## src/rtl/ladybird_bus_arbiter.sv

```systemverilog
`default_nettype none
// ============================================================================
// ladybird_bus_arbiter - round-robin fetch/data arbiter with in-order tag FIFO
// Revision 1.0
// ============================================================================
module ladybird_bus_arbiter #(
  parameter int XLEN  = 32,
  parameter int DEPTH = 2
) (
  input  logic              clk,
  input  logic              anrst,
  input  logic              nrst,
  input  logic [1:0]        r_req,
  output logic [1:0]        r_gnt,
  input  logic [XLEN-1:0]   r_addr0,
  input  logic [XLEN-1:0]   r_addr1,
  input  logic [XLEN-1:0]   r_wdata0,
  input  logic [XLEN-1:0]   r_wdata1,
  input  logic [XLEN/8-1:0] r_wstrb0,
  input  logic [XLEN/8-1:0] r_wstrb1,
  output logic [1:0]        r_rvalid,
  output logic [XLEN-1:0]   r_rdata,
  output logic              m_req,
  input  logic              m_gnt,
  output logic [XLEN-1:0]   m_addr,
  output logic [XLEN-1:0]   m_wdata,
  output logic [XLEN/8-1:0] m_wstrb,
  input  logic              m_rvalid,
  input  logic [XLEN-1:0]   m_rdata,
  output logic              err
);

  localparam int c_PW = (DEPTH > 1) ? $clog2(DEPTH) : 1;
  localparam int c_CW = $clog2(DEPTH + 1);
  localparam logic [c_PW-1:0] c_PTR_LAST = c_PW'(DEPTH - 1);
  localparam logic [c_CW-1:0] c_FULL     = c_CW'(DEPTH);

  logic             r_sel;
  logic             r_lock;
  logic             r_prio;
  logic             r_err;
  logic [DEPTH-1:0] r_tags;
  logic [c_PW-1:0]  r_wr_ptr;
  logic [c_PW-1:0]  r_rd_ptr;
  logic [c_CW-1:0]  r_cnt;

  logic w_run;
  logic w_sel;
  logic w_full;
  logic w_empty;
  logic w_push;
  logic w_pop;
  logic w_orphan;
  logic w_head;

  function automatic logic [c_PW-1:0] ptr_inc(input logic [c_PW-1:0] p);
    return (p == c_PTR_LAST) ? '0 : p + 1'b1;
  endfunction

  // Outputs are forced quiet for the whole time either reset is asserted.
  assign w_run = anrst & nrst;

  always_comb begin
    w_sel = r_sel;
    if (!r_lock) begin
      case (r_req)
        2'b01:   w_sel = 1'b0;
        2'b10:   w_sel = 1'b1;
        2'b11:   w_sel = ~r_prio;
        default: w_sel = r_sel;
      endcase
    end
  end

  assign w_full   = (r_cnt == c_FULL);
  assign w_empty  = (r_cnt == '0);
  assign m_req    = w_run & r_req[w_sel] & ~w_full;
  assign w_push   = m_req & m_gnt;
  assign w_pop    = w_run & m_rvalid & ~w_empty;
  assign w_orphan = w_run & m_rvalid & w_empty;
  assign w_head   = r_tags[r_rd_ptr];

  assign m_addr   = w_sel ? r_addr1  : r_addr0;
  assign m_wdata  = w_sel ? r_wdata1 : r_wdata0;
  assign m_wstrb  = w_sel ? r_wstrb1 : r_wstrb0;

  assign r_gnt    = w_push ? (w_sel  ? 2'b10 : 2'b01) : 2'b00;
  assign r_rvalid = w_pop  ? (w_head ? 2'b10 : 2'b01) : 2'b00;
  assign r_rdata  = m_rdata;
  assign err      = r_err;

  // Tag storage needs no reset: an entry is only read after it was pushed.
  always_ff @(posedge clk) begin
    if (w_push) r_tags[r_wr_ptr] <= w_sel;
  end

  always_ff @(posedge clk or negedge anrst) begin
    if (!anrst) begin
      r_sel    <= 1'b0;
      r_lock   <= 1'b0;
      r_prio   <= 1'b1;
      r_err    <= 1'b0;
      r_wr_ptr <= '0;
      r_rd_ptr <= '0;
      r_cnt    <= '0;
    end else if (!nrst) begin
      r_sel    <= 1'b0;
      r_lock   <= 1'b0;
      r_prio   <= 1'b1;
      r_err    <= 1'b0;
      r_wr_ptr <= '0;
      r_rd_ptr <= '0;
      r_cnt    <= '0;
    end else begin
      r_sel <= w_sel;
      if (w_push) begin
        r_wr_ptr <= ptr_inc(r_wr_ptr);
        r_prio   <= w_sel;
        r_lock   <= 1'b0;
      end else if (m_req) begin
        r_lock   <= 1'b1;
      end
      if (w_pop) r_rd_ptr <= ptr_inc(r_rd_ptr);
      case ({w_push, w_pop})
        2'b10:   r_cnt <= r_cnt + 1'b1;
        2'b01:   r_cnt <= r_cnt - 1'b1;
        default: r_cnt <= r_cnt;
      endcase
      if (w_orphan) r_err <= 1'b1;
    end
  end

endmodule
`default_nettype wire

```

## config.mk

```make
export PLATFORM = asap7
export DESIGN_NAME = ladybird_bus_arbiter
export DESIGN_NICKNAME = d
export VERILOG_FILES = /design/src/rtl/ladybird_bus_arbiter.sv
export SDC_FILE = /design/constraint.sdc
export NUM_CORES = 1
export LEC_CHECK = 0
export ABC_AREA = 1
export BUFFER_PORTS_ARGS = -buffer_cell BUFx4_ASAP7_75t_R
export CAP_MARGIN = 20
export CORE_MARGIN = 1
export CORE_UTILIZATION = 34
export CORNER = TC
export DETAILED_ROUTE_END_ITERATION = 10
export GPL_TIMING_DRIVEN = 0
export HOLD_SLACK_MARGIN = 15.0
export PLACE_DENSITY = 0.83
export SETUP_SLACK_MARGIN = 30.0
export SYNTH_ARGS = -nofsm -noshare
export SYNTH_HDL_FRONTEND = slang
export SYNTH_SLANG_ARGS = --single-unit
```

## constraint.sdc

```tcl
# times in ps, capacitances in fF
create_clock -name clk -period 300 [get_ports clk]
set_input_delay 0 -clock clk [delete_from_list [all_inputs] [get_ports clk]]
set_output_delay 0 -clock clk [all_outputs]
set_load 2 [all_outputs]
```

==> results of run 1 <==
## sequential cells by signal, indices dropped and copies added (netlist names)
signal    cells
r_cnt         2
r_tags        2
err           1
r_lock        1
r_prio        1
r_rd_ptr      1
r_sel         1
r_wr_ptr      1
## stage by stage
step	setup WS, ps	hold WS, ps
6_report	18.2	17.9
3_3_place_gp	40.9	3.96
5_1_grt	12.1	17.3
3_5_place_dp	39.8	4.04
2_1_floorplan	57.7	-26.7
4_1_cts	20.4	16.3
## worst min-delay path: stages
cell and delay (ps):
BUFx2 14, BUFx4 26, AOI21x1 12, OAI21x1 13
OAI21x1 7
## cells by family (layout without fill, tap and decap cells)
group / Yosys count / count (layout)
AO/OA/AOI/OAI: 87 / 87
buffers and inverters: 62 / 336
flip-flops: 10 / 10
XOR/XNOR: 1 / 1
other: 1 / 8
AND/OR/NAND/NOR: 102 / 102
## cells in the mapped netlist
cell         instances
AO32x1               1
INVx1               10
AND3x1               3
BUFx6f               4
TIEHIx1              1
NAND3x1              1
BUFx2               43
INVx4                1
OA21x2               1
OR3x2                1
AOI21x1              6
DFFHQNx1             2
AOI211x1             2
XNOR2x2              1
AO21x2               1
AOI22x1              1
NOR3x1               2
AND2x4               1
OAI21x1              6
NOR2x1               8
NAND3x2              1
NAND2x1              8
DFFASRHQNx1          8
INVx3                1
NOR2x2               5
AND2x2              71
AO21x1              69
BUFx3                1
INVx2                2
NAND2x2              1
## layer usage
| layer | part of all wire [%] | wire length, microns |
|---|---|---|
| M7 | 0 | 0 |
| M2 | 28 | 346 |
| M3 | 41 | 501 |
| M6 | 0 | 0 |
| M5 | 14 | 175 |
| M4 | 17 | 208 |
## path summary, 6_finish.rpt
check | startpoint | to
worst min register to register | r_tags[1] | r_tags[1]
worst max-delay path | r_lock | m_wdata[18]
worst max register to register | r_lock | r_cnt[0]
worst min-delay path | m_gnt | r_cnt[1]
max in group asynchronous | anrst | r_prio
min in group asynchronous | anrst | r_rd_ptr
## what timing repair did
| action | CTS | global route |
|---|---|---|
| setup buffers | 11 | 3 |
| hold buffers | 9 | 0 |
| setup endpoints to repair | 70 | 72 |
| gates cloned | 0 | 0 |
| resized for setup | 45 | 6 |
| endpoints found under the hold margin | 16 | 0 |
| pin swaps | 4 | 5 |
## power breakdown
group / internal [uW] / switching (uW) / total (uW) / leakage, uW
combinational: 228 / 140 / 369 / 0.0570
sequential: 47.2 / 11.7 / 58.9 / 0.00173
clock: 16.3 / 14.8 / 31.1 / 0.000341
total: 292 / 167 / 459 / 0.0590
## area by class of cell
class / count / area [sq um]
Timing Repair Buffer: 270 / 27.3
Multi-Input combinational cell: 190 / 18.2
Fill cell: 402 / 17.7
Buffer: 48 / 5.37
Sequential cell: 10 / 3.62
Tap cell: 64 / 1.87
Inverter: 14 / 0.787
Tie cell: 8 / 0.350
Clock buffer: 4 / 0.335
==> flow_summary_export.csv, run 1 <==
group,metric,value,unit
critical_path,reg2reg_slack,35,ps
critical_path,cp.depth,7,
placement,dpl.cell_count,581,
critical_path,path_max_fanout,10,
placement,post-dp-hpwl,1.09,mm
drt,vias,3502,
floorplan,placeableCoreArea,75.6,sq um
drt,drt_first_pass_iters,3,
drt,vias_per_cell,5.76,
yosys,ys_ff_latch,10,
yosys,synth_comb_area_leader,"simple AND/OR/NAND/NOR gates",
yosys,synth_area_leaders,"AND2x2, AO21x1, BUFx2",
yosys,synth.avg_cell_area,0.100,sq um
sta,fmax,3.55,GHz
global_routing,grt_pass1_vias,3607,
critical_path,crit_family,"buffers and inverters",
sta,setup_viol_count_final,0,
yosys,synth_top_area_cell,"AND2x2",
placement,gp_congestion,0.587,
critical_path,start_kind,"register",
layout,antenna_cells,0,
layout,fin_util,76.5,%
clock_network,cts_htree_levels,1,
critical_path,required,300,ps
global_routing,grt.busiest_layer,"M3",
layout,layout_common_cells,"BUFx4, AND2x2, AO21x1",
critical_path,endpoint_kind,"output port",
clock_network,cts_inserted_buffers,3,
critical_path,critPathSlowestCell,"DFFASRHQNx1",
power_and_ir_drop,powerDensity,7930,mW/mm^2
critical_path,cp.arrival,282,ps
global_routing,grt_max_degree,11,
yosys,synthXorXnorAreaFrac,0.608,%
global_routing,grt_usage,12.2,%
power_and_ir_drop,max-vdd-ir-drop,1.98,mV
sta,finalMaxSlewViolations,0,
global_routing,m3_usage,23.4,%
critical_path,slowest_delay,70,ps
layout,num-nets-final,720,
clock_network,clock-sinks,10,
yosys,yosysWarnings,1,
placement,portBuffers,247,
yosys,synth_compound_area_share,31.3,%
run_status,status,"finished, final reports clean",
yosys,syn_inst,263,
floorplan,rows,32,
worst_hold_path,hold_path_depth,5,
placement,place_area,53.7,sq um
layout,stdcell_count,608,
layout,area_delta_synth_final,119,%
yosys,synth_fa_ha_area_share,0,%
drt,post-route-drc-count,0,
layout,stdcell_area,57.9,sq um
sta,min_period,282,ps
yosys,synth_cell_types,30,
clock_network,cts.clk_slew.worst_paths,22,ps
sta,setup_tns,0,ps
critical_path,crit_path_frequent_cell,"BUFx12f",
sta,fin_crit_sh,93.9,%
sta,relSlewSlack,82.1,%
power_and_ir_drop,total_power,459,uW
clock_network,clock_path_buffers,2,
drt,drt_iter0_drc,54,
critical_path,path_class,"register to output port",
layout,layout_commonest_cell,"BUFx4",
floorplan,die_h,10.8,microns
sta,finalHoldViolCount,0,
critical_path,path_buf_inv,3,
worst_hold_path,hold_path.class,"primary input to register",
clock_network,clockRootBuffer,"BUFx2",
sta,fin_worst_skew,2.44,ps
floorplan,die_x,10.8,microns
drt,finalWirelength,1.23,mm
critical_path,rr_worst_depth,8,
clock_network,clock_latency,40,ps
sta,rsz0062_at_grt,"yes",
sta,worst_pin_slew,57.4,ps
yosys,synth_top_area_share,23.6,%
global_routing,grtUsagem2,21.5,%
power_and_ir_drop,p_leak,0.0590,uW
flow_run,cap_viol_max_count,0,
yosys,synth.yosys.seq_area_share,13.7,%
global_routing,overflow,0,
layout,drive_gt1_share,75.4,%
floorplan,start_util,34.9,%
floorplan,ioPinCount,281,
drt,routedWlPerCell,2.02,microns
global_routing,grtUsagem4,6.70,%
critical_path,crit_chain,"AND3x1 > AO21x2 > BUFx12f > BUFx12f > AND2x2 > AO21x1 > BUFx4",
global_routing,grt_pass1_wl,1.76,mm
yosys,yosys.area_share.simple,37.1,%
yosys,syn-cell-area,26.4,sq um
floorplan,die_area,117,sq um
drt,ant_nets,0,
clock_network,cts_tree,"done",
(Power assumes the default switching activity.)
==> run 2, diff against run 1 <==
--- a/config.mk
+++ b/config.mk
@@ -8,6 +8,7 @@
 export ABC_AREA = 1
 export BUFFER_PORTS_ARGS = -buffer_cell BUFx4_ASAP7_75t_R
 export CAP_MARGIN = 20
+export CORE_ASPECT_RATIO = 0.5
 export CORE_MARGIN = 1
 export CORE_UTILIZATION = 34
 export CORNER = TC
==> flow_summary_export.csv, run 2 (synthesis gave the netlist of run 1 again) <==
group,metric,value,unit
floorplan,rows,22,
layout,antenna_cells,0,
clock_network,clockRootBuffer,"BUFx4",
clock_network,clock_path_buffers,2,
layout,fin_util,77.4,%
drt,routedWlPerCell,1.98,microns
global_routing,grt_pass1_vias,3547,
drt,post-route-drc-count,0,
global_routing,overflow,0,
sta,finalMaxSlewViolations,0,
layout,layout_commonest_cell,"BUFx4",
critical_path,r2r_start,"r_lock",
drt,vias,3484,
sta,min_period,288,ps
floorplan,die_h,8.23,microns
placement,dp_slack,42.2,ps
clock_network,clock_latency,47,ps
critical_path,start_kind,"register",
layout,stdcell_count,584,
placement,dpl.cell_count,561,
critical_path,required,300,ps
drt,ant_nets,0,
floorplan,die_x,14.5,microns
sta,worst_slack,12.1,ps
clock_network,cts.clk_slew.worst_paths,15,ps
power_and_ir_drop,powerDensity,8270,mW/mm^2
sta,fmax,3.47,GHz
layout,layout_common_cells,"BUFx4, AND2x2, AO21x1",
worst_hold_path,hold_path.class,"primary input to register",
layout,area_delta_synth_final,117,%
worst_hold_path,holdCritStartpoint,"nrst",
sta,rsz0062_at_grt,"yes",
clock_network,clock-sinks,10,
run_status,status,"finished, final reports clean",
clock_network,cts_htree_levels,1,
critical_path,startpoint,"r_prio",
global_routing,grt_max_degree,11,
clock_network,cts_inserted_buffers,3,
sta,finalHoldViolCount,0,
drt,vias_per_cell,5.97,
sta,relSlewSlack,82.2,%
global_routing,grt_usage,11.6,%
sta,worst_pin_slew,57.1,ps
drt,finalWirelength,1.16,mm
placement,portBuffers,247,
floorplan,ioPinCount,281,
critical_path,cp.arrival,288,ps
drt,drt_iter0_drc,37,
power_and_ir_drop,max-vdd-ir-drop,3.54,mV
sta,setup_tns,0,ps
floorplan,start_util,35.7,%
placement,post-dp-hpwl,1.04,mm
sta,setup_viol_count_final,0,
critical_path,path_max_fanout,10,
layout,reg_top3,"r_cnt x2, r_tags x2",
sta,fin_worst_skew,1.40,ps
placement,gp_congestion,0.571,
clock_network,cts_tree,"done",
layout,num-nets-final,716,
drt,drt_first_pass_iters,3,
sta,fin_crit_sh,96.0,%
critical_path,endpoint_kind,"output port",
floorplan,die_area,119,sq um
power_and_ir_drop,p_leak,0.0584,uW
power_and_ir_drop,total_power,472,uW
critical_path,path_class,"register to output port",
layout,drive_gt1_share,75.0,%
global_routing,grt_pass1_wl,1.76,mm
flow_run,cap_viol_max_count,0,
floorplan,placeableCoreArea,73.8,sq um
-- run 2: cell count changes in the layout (fill, tap and decap cells not counted) --
cell	change
BUFx6f	-7
BUFx12f	+3
BUFx8	+1
BUFx4	+5
BUFx4f	-1
NOR2x1	+1
NOR2x2	-1
BUFx3	-5
-- run 2: layout make-up --
cell class,instances,area [sq um]
Sequential cell,10,3.62
Tap cell,44,1.28
Multi-Input combinational cell,190,18.2
Timing Repair Buffer,266,26.7
Tie cell,8,0.350
Fill cell,437,16.7
Inverter,14,0.787
Clock buffer,4,0.481
Buffer,48,5.72
-- run 2: worst max-delay path, stage by stage, from the launching register on --
cell	delay [ps]
DFFASRHQNx1	63
NAND2x1	15
AND3x1	25
AO21x2	20
BUFx12f	23
INVx8	14
BUFx6f	23
AO21x1	23
BUFx4	28
-- run 2: power by group --
group,internal (uW),switching [uW]
Sequential,47.4,10.1
Clock,29.0,14.0
Combinational,231,141
Total,308,165
-- run 2: final timing paths --
kind                               to  slack, ps  cells after the start
setup / recovery           m_addr[23]         12                      8
hold reg to reg             r_tags[1]         52                      1
hold / removal                    err         20                      4
setup reg to reg             r_cnt[1]         44                      8
max in group asynchronous      r_prio        244                      5
min in group asynchronous    r_cnt[1]         22                      5
-- run 2: through the flow --
step / instance area [sq um] / hold slack, ps
5_1_grt: 57.1 / 20.9
3_5_place_dp: 53.2 / 4.29
4_1_cts: 56.9 / 18.9
2_1_floorplan: 26.7 / -26.7
3_3_place_gp: 53.2 / 4.06
6_report: 57.1 / 19.6
-- run 2: repair_timing --
action	in CTS	in global routing
pin swaps	2	0
resized for setup	47	1
setup buffers	6	1
hold buffers	12	0
endpoints found under the setup margin	70	70
endpoints found under the hold margin	18	0
-- run 2: layer usage --
| layer | wire [microns] | global-route usage [%] |
|---|---|---|
| M4 | 140 | 4.40 |
| M5 | 217 | 11.1 |
| M7 | 0 | 0 |
| M3 | 460 | 20.5 |
| M2 | 340 | 21.9 |
| M6 | 0 | 0 |
==> run 3, diff against run 2 <==
==> constraint.sdc (replaced) <==
# times in ps, capacitances in fF
create_clock -name clk -period 312 [get_ports clk]
set_input_delay 0 -clock clk [delete_from_list [all_inputs] [get_ports clk]]
set_output_delay 0 -clock clk [all_outputs]
set_load 2 [all_outputs]
==> flow_summary_export.csv, run 3 (synthesis gave the netlist of run 1 again) <==
group,metric,value,unit
critical_path,path_buf_inv,3,
layout,antenna_cells,0,
floorplan,ioPinCount,281,
sta,min_period,286,ps
drt,post-route-drc-count,0,
global_routing,grt_pass1_wl,1.74,mm
floorplan,rows,22,
layout,fin_util,76.8,%
critical_path,slowest_delay,67,ps
global_routing,grt_pass1_vias,3519,
placement,post-dp-hpwl,1.04,mm
floorplan,die_h,8.23,microns
sta,relSlewSlack,82.1,%
floorplan,die_x,14.5,microns
clock_network,clock_path_buffers,2,
drt,ant_nets,0,
global_routing,grt_usage,11.4,%
worst_hold_path,hold_path_depth,4,
sta,rsz0062_at_grt,"yes",
drt,routedWlPerCell,1.98,microns
run_status,status,"finished, final reports clean",
layout,area_delta_synth_final,115,%
power_and_ir_drop,p_leak,0.0574,uW
drt,drt_iter0_drc,23,
sta,setup_viol_count_final,0,
critical_path,path_class,"register to output port",
critical_path,critPathSlowestCell,"DFFASRHQNx1",
critical_path,r2r_end,"r_cnt[1]",
critical_path,path_max_fanout,10,
critical_path,crit_family,"buffers and inverters",
clock_network,cts_inserted_buffers,3,
sta,worst_pin_slew,57.4,ps
floorplan,placeableCoreArea,73.8,sq um
critical_path,reg2reg_slack,57,ps
critical_path,rr_worst_depth,7,
critical_path,cp.arrival,286,ps
critical_path,start_kind,"register",
floorplan,die_area,119,sq um
global_routing,overflow,0,
flow_run,cap_viol_max_count,0,
layout,drive_gt1_share,75.0,%
global_routing,grt_max_degree,11,
drt,finalWirelength,1.16,mm
layout,num-nets-final,717,
sta,finalMaxSlewViolations,0,
clock_network,clockRootBuffer,"BUFx4",
drt,drt_first_pass_iters,2,
sta,fin_worst_skew,1.49,ps
critical_path,required,312,ps
critical_path,crit_path_frequent_cell,"BUFx6f",
sta,fmax,3.50,GHz
floorplan,start_util,35.7,%
sta,fin_crit_sh,91.6,%
critical_path,crit_chain,"AND3x1 > AO21x2 > BUFx6f > BUFx6f > AND2x2 > AO21x1 > BUFx4",
worst_hold_path,hold_path.class,"primary input to register",
clock_network,cts_tree,"done",
clock_network,cts_htree_levels,1,
placement,portBuffers,247,
power_and_ir_drop,max-vdd-ir-drop,3.39,mV
layout,layout_commonest_cell,"BUFx4",
sta,finalHoldViolCount,0,
sta,setup_tns,0,ps
worst_hold_path,holdPathEnd,"err",
power_and_ir_drop,powerDensity,7930,mW/mm^2
placement,gp_congestion,0.571,
layout,reg_top3,"r_cnt x2, r_tags x2",
clock_network,clock_latency,47,ps
worst_hold_path,holdCritStartpoint,"nrst",
critical_path,endpoint_kind,"output port",
layout,layout_common_cells,"BUFx4, AND2x2, AO21x1",
drt,vias,3488,
clock_network,cts.clk_slew.worst_paths,15,ps
drt,vias_per_cell,5.96,
clock_network,clock-sinks,10,
critical_path,r2r_start,"r_cnt[0]",
-- run 3: cell type report --
type / instances / area [sq um]
tie cells: 8 / 0.350
plain buffers: 48 / 5.07
flip-flops and latches: 10 / 3.62
repair buffers: 267 / 26.9
well taps: 44 / 1.28
multi-input cells: 190 / 18.2
inverters: 14 / 0.758
fillers: 442 / 17.1
clock buffers: 4 / 0.481
-- run 3: power by group --
group          switching, uW  total (uW)  internal (uW)
clock                   13.5        41.4           27.9
combinational            133         352            218
sequential              10.7        56.2           45.6
-- run 3: through the flow --
| stage | total power (uW) | hold slack, ps | std cells | cell area, sq um | worst slack [ps] |
|---|---|---|---|---|---|
| 2_1_floorplan | 235 | -26.7 | 270 | 26.7 | 69.7 |
| 3_3_place_gp | 379 | 4.06 | 561 | 53.2 | 53.5 |
| 3_5_place_dp | 381 | 4.29 | 561 | 53.2 | 54.2 |
| 4_1_cts | 431 | 18.9 | 580 | 54.9 | 22.7 |
| 5_1_grt | 466 | 20.9 | 585 | 56.6 | 16.8 |
| 6_report | 449 | 19.2 | 585 | 56.6 | 26.1 |
-- run 3: routing by layer --
| metal | up-vias | part of all wire (%) | wire length (microns) | global-route usage, % |
|---|---|---|---|---|
| M7 | - | 0 | 0 | 0 |
| M6 | 0 | 0 | 0 | 0 |
| M5 | 0 | 19 | 219 | 11.2 |
| M4 | 223 | 12 | 140 | 4.40 |
| M3 | 352 | 39 | 455 | 20.0 |
| M2 | 1541 | 29 | 341 | 21.8 |
| M1 | 1372 | - | - | - |
-- run 3: worst max-delay path by stage --
stage,depth (start not counted),endpoint,startpoint,slack (ps)
after floorplan,7,r_cnt[0],r_lock,70
after global placement,7,m_wdata[8],r_lock,53
after detailed placement,7,m_wdata[8],r_lock,54
after CTS,8,m_addr[10],r_prio,23
after global routing,8,m_addr[2],r_prio,17
final,7,m_addr[27],r_lock,26
-- run 3: tightest hold or removal path, stage by stage --
cell	delay, ps
BUFx2	16
BUFx6f	17
BUFx2	24
AO32x1	23
-- run 3: repair_timing --
item	CTS	global route
hold buffers	12	0
hold endpoints to repair	18	0
gates resized for setup	9	36
cloned	0	2
pin swaps	0	1
setup buffers	3	3
setup endpoints to repair	69	70
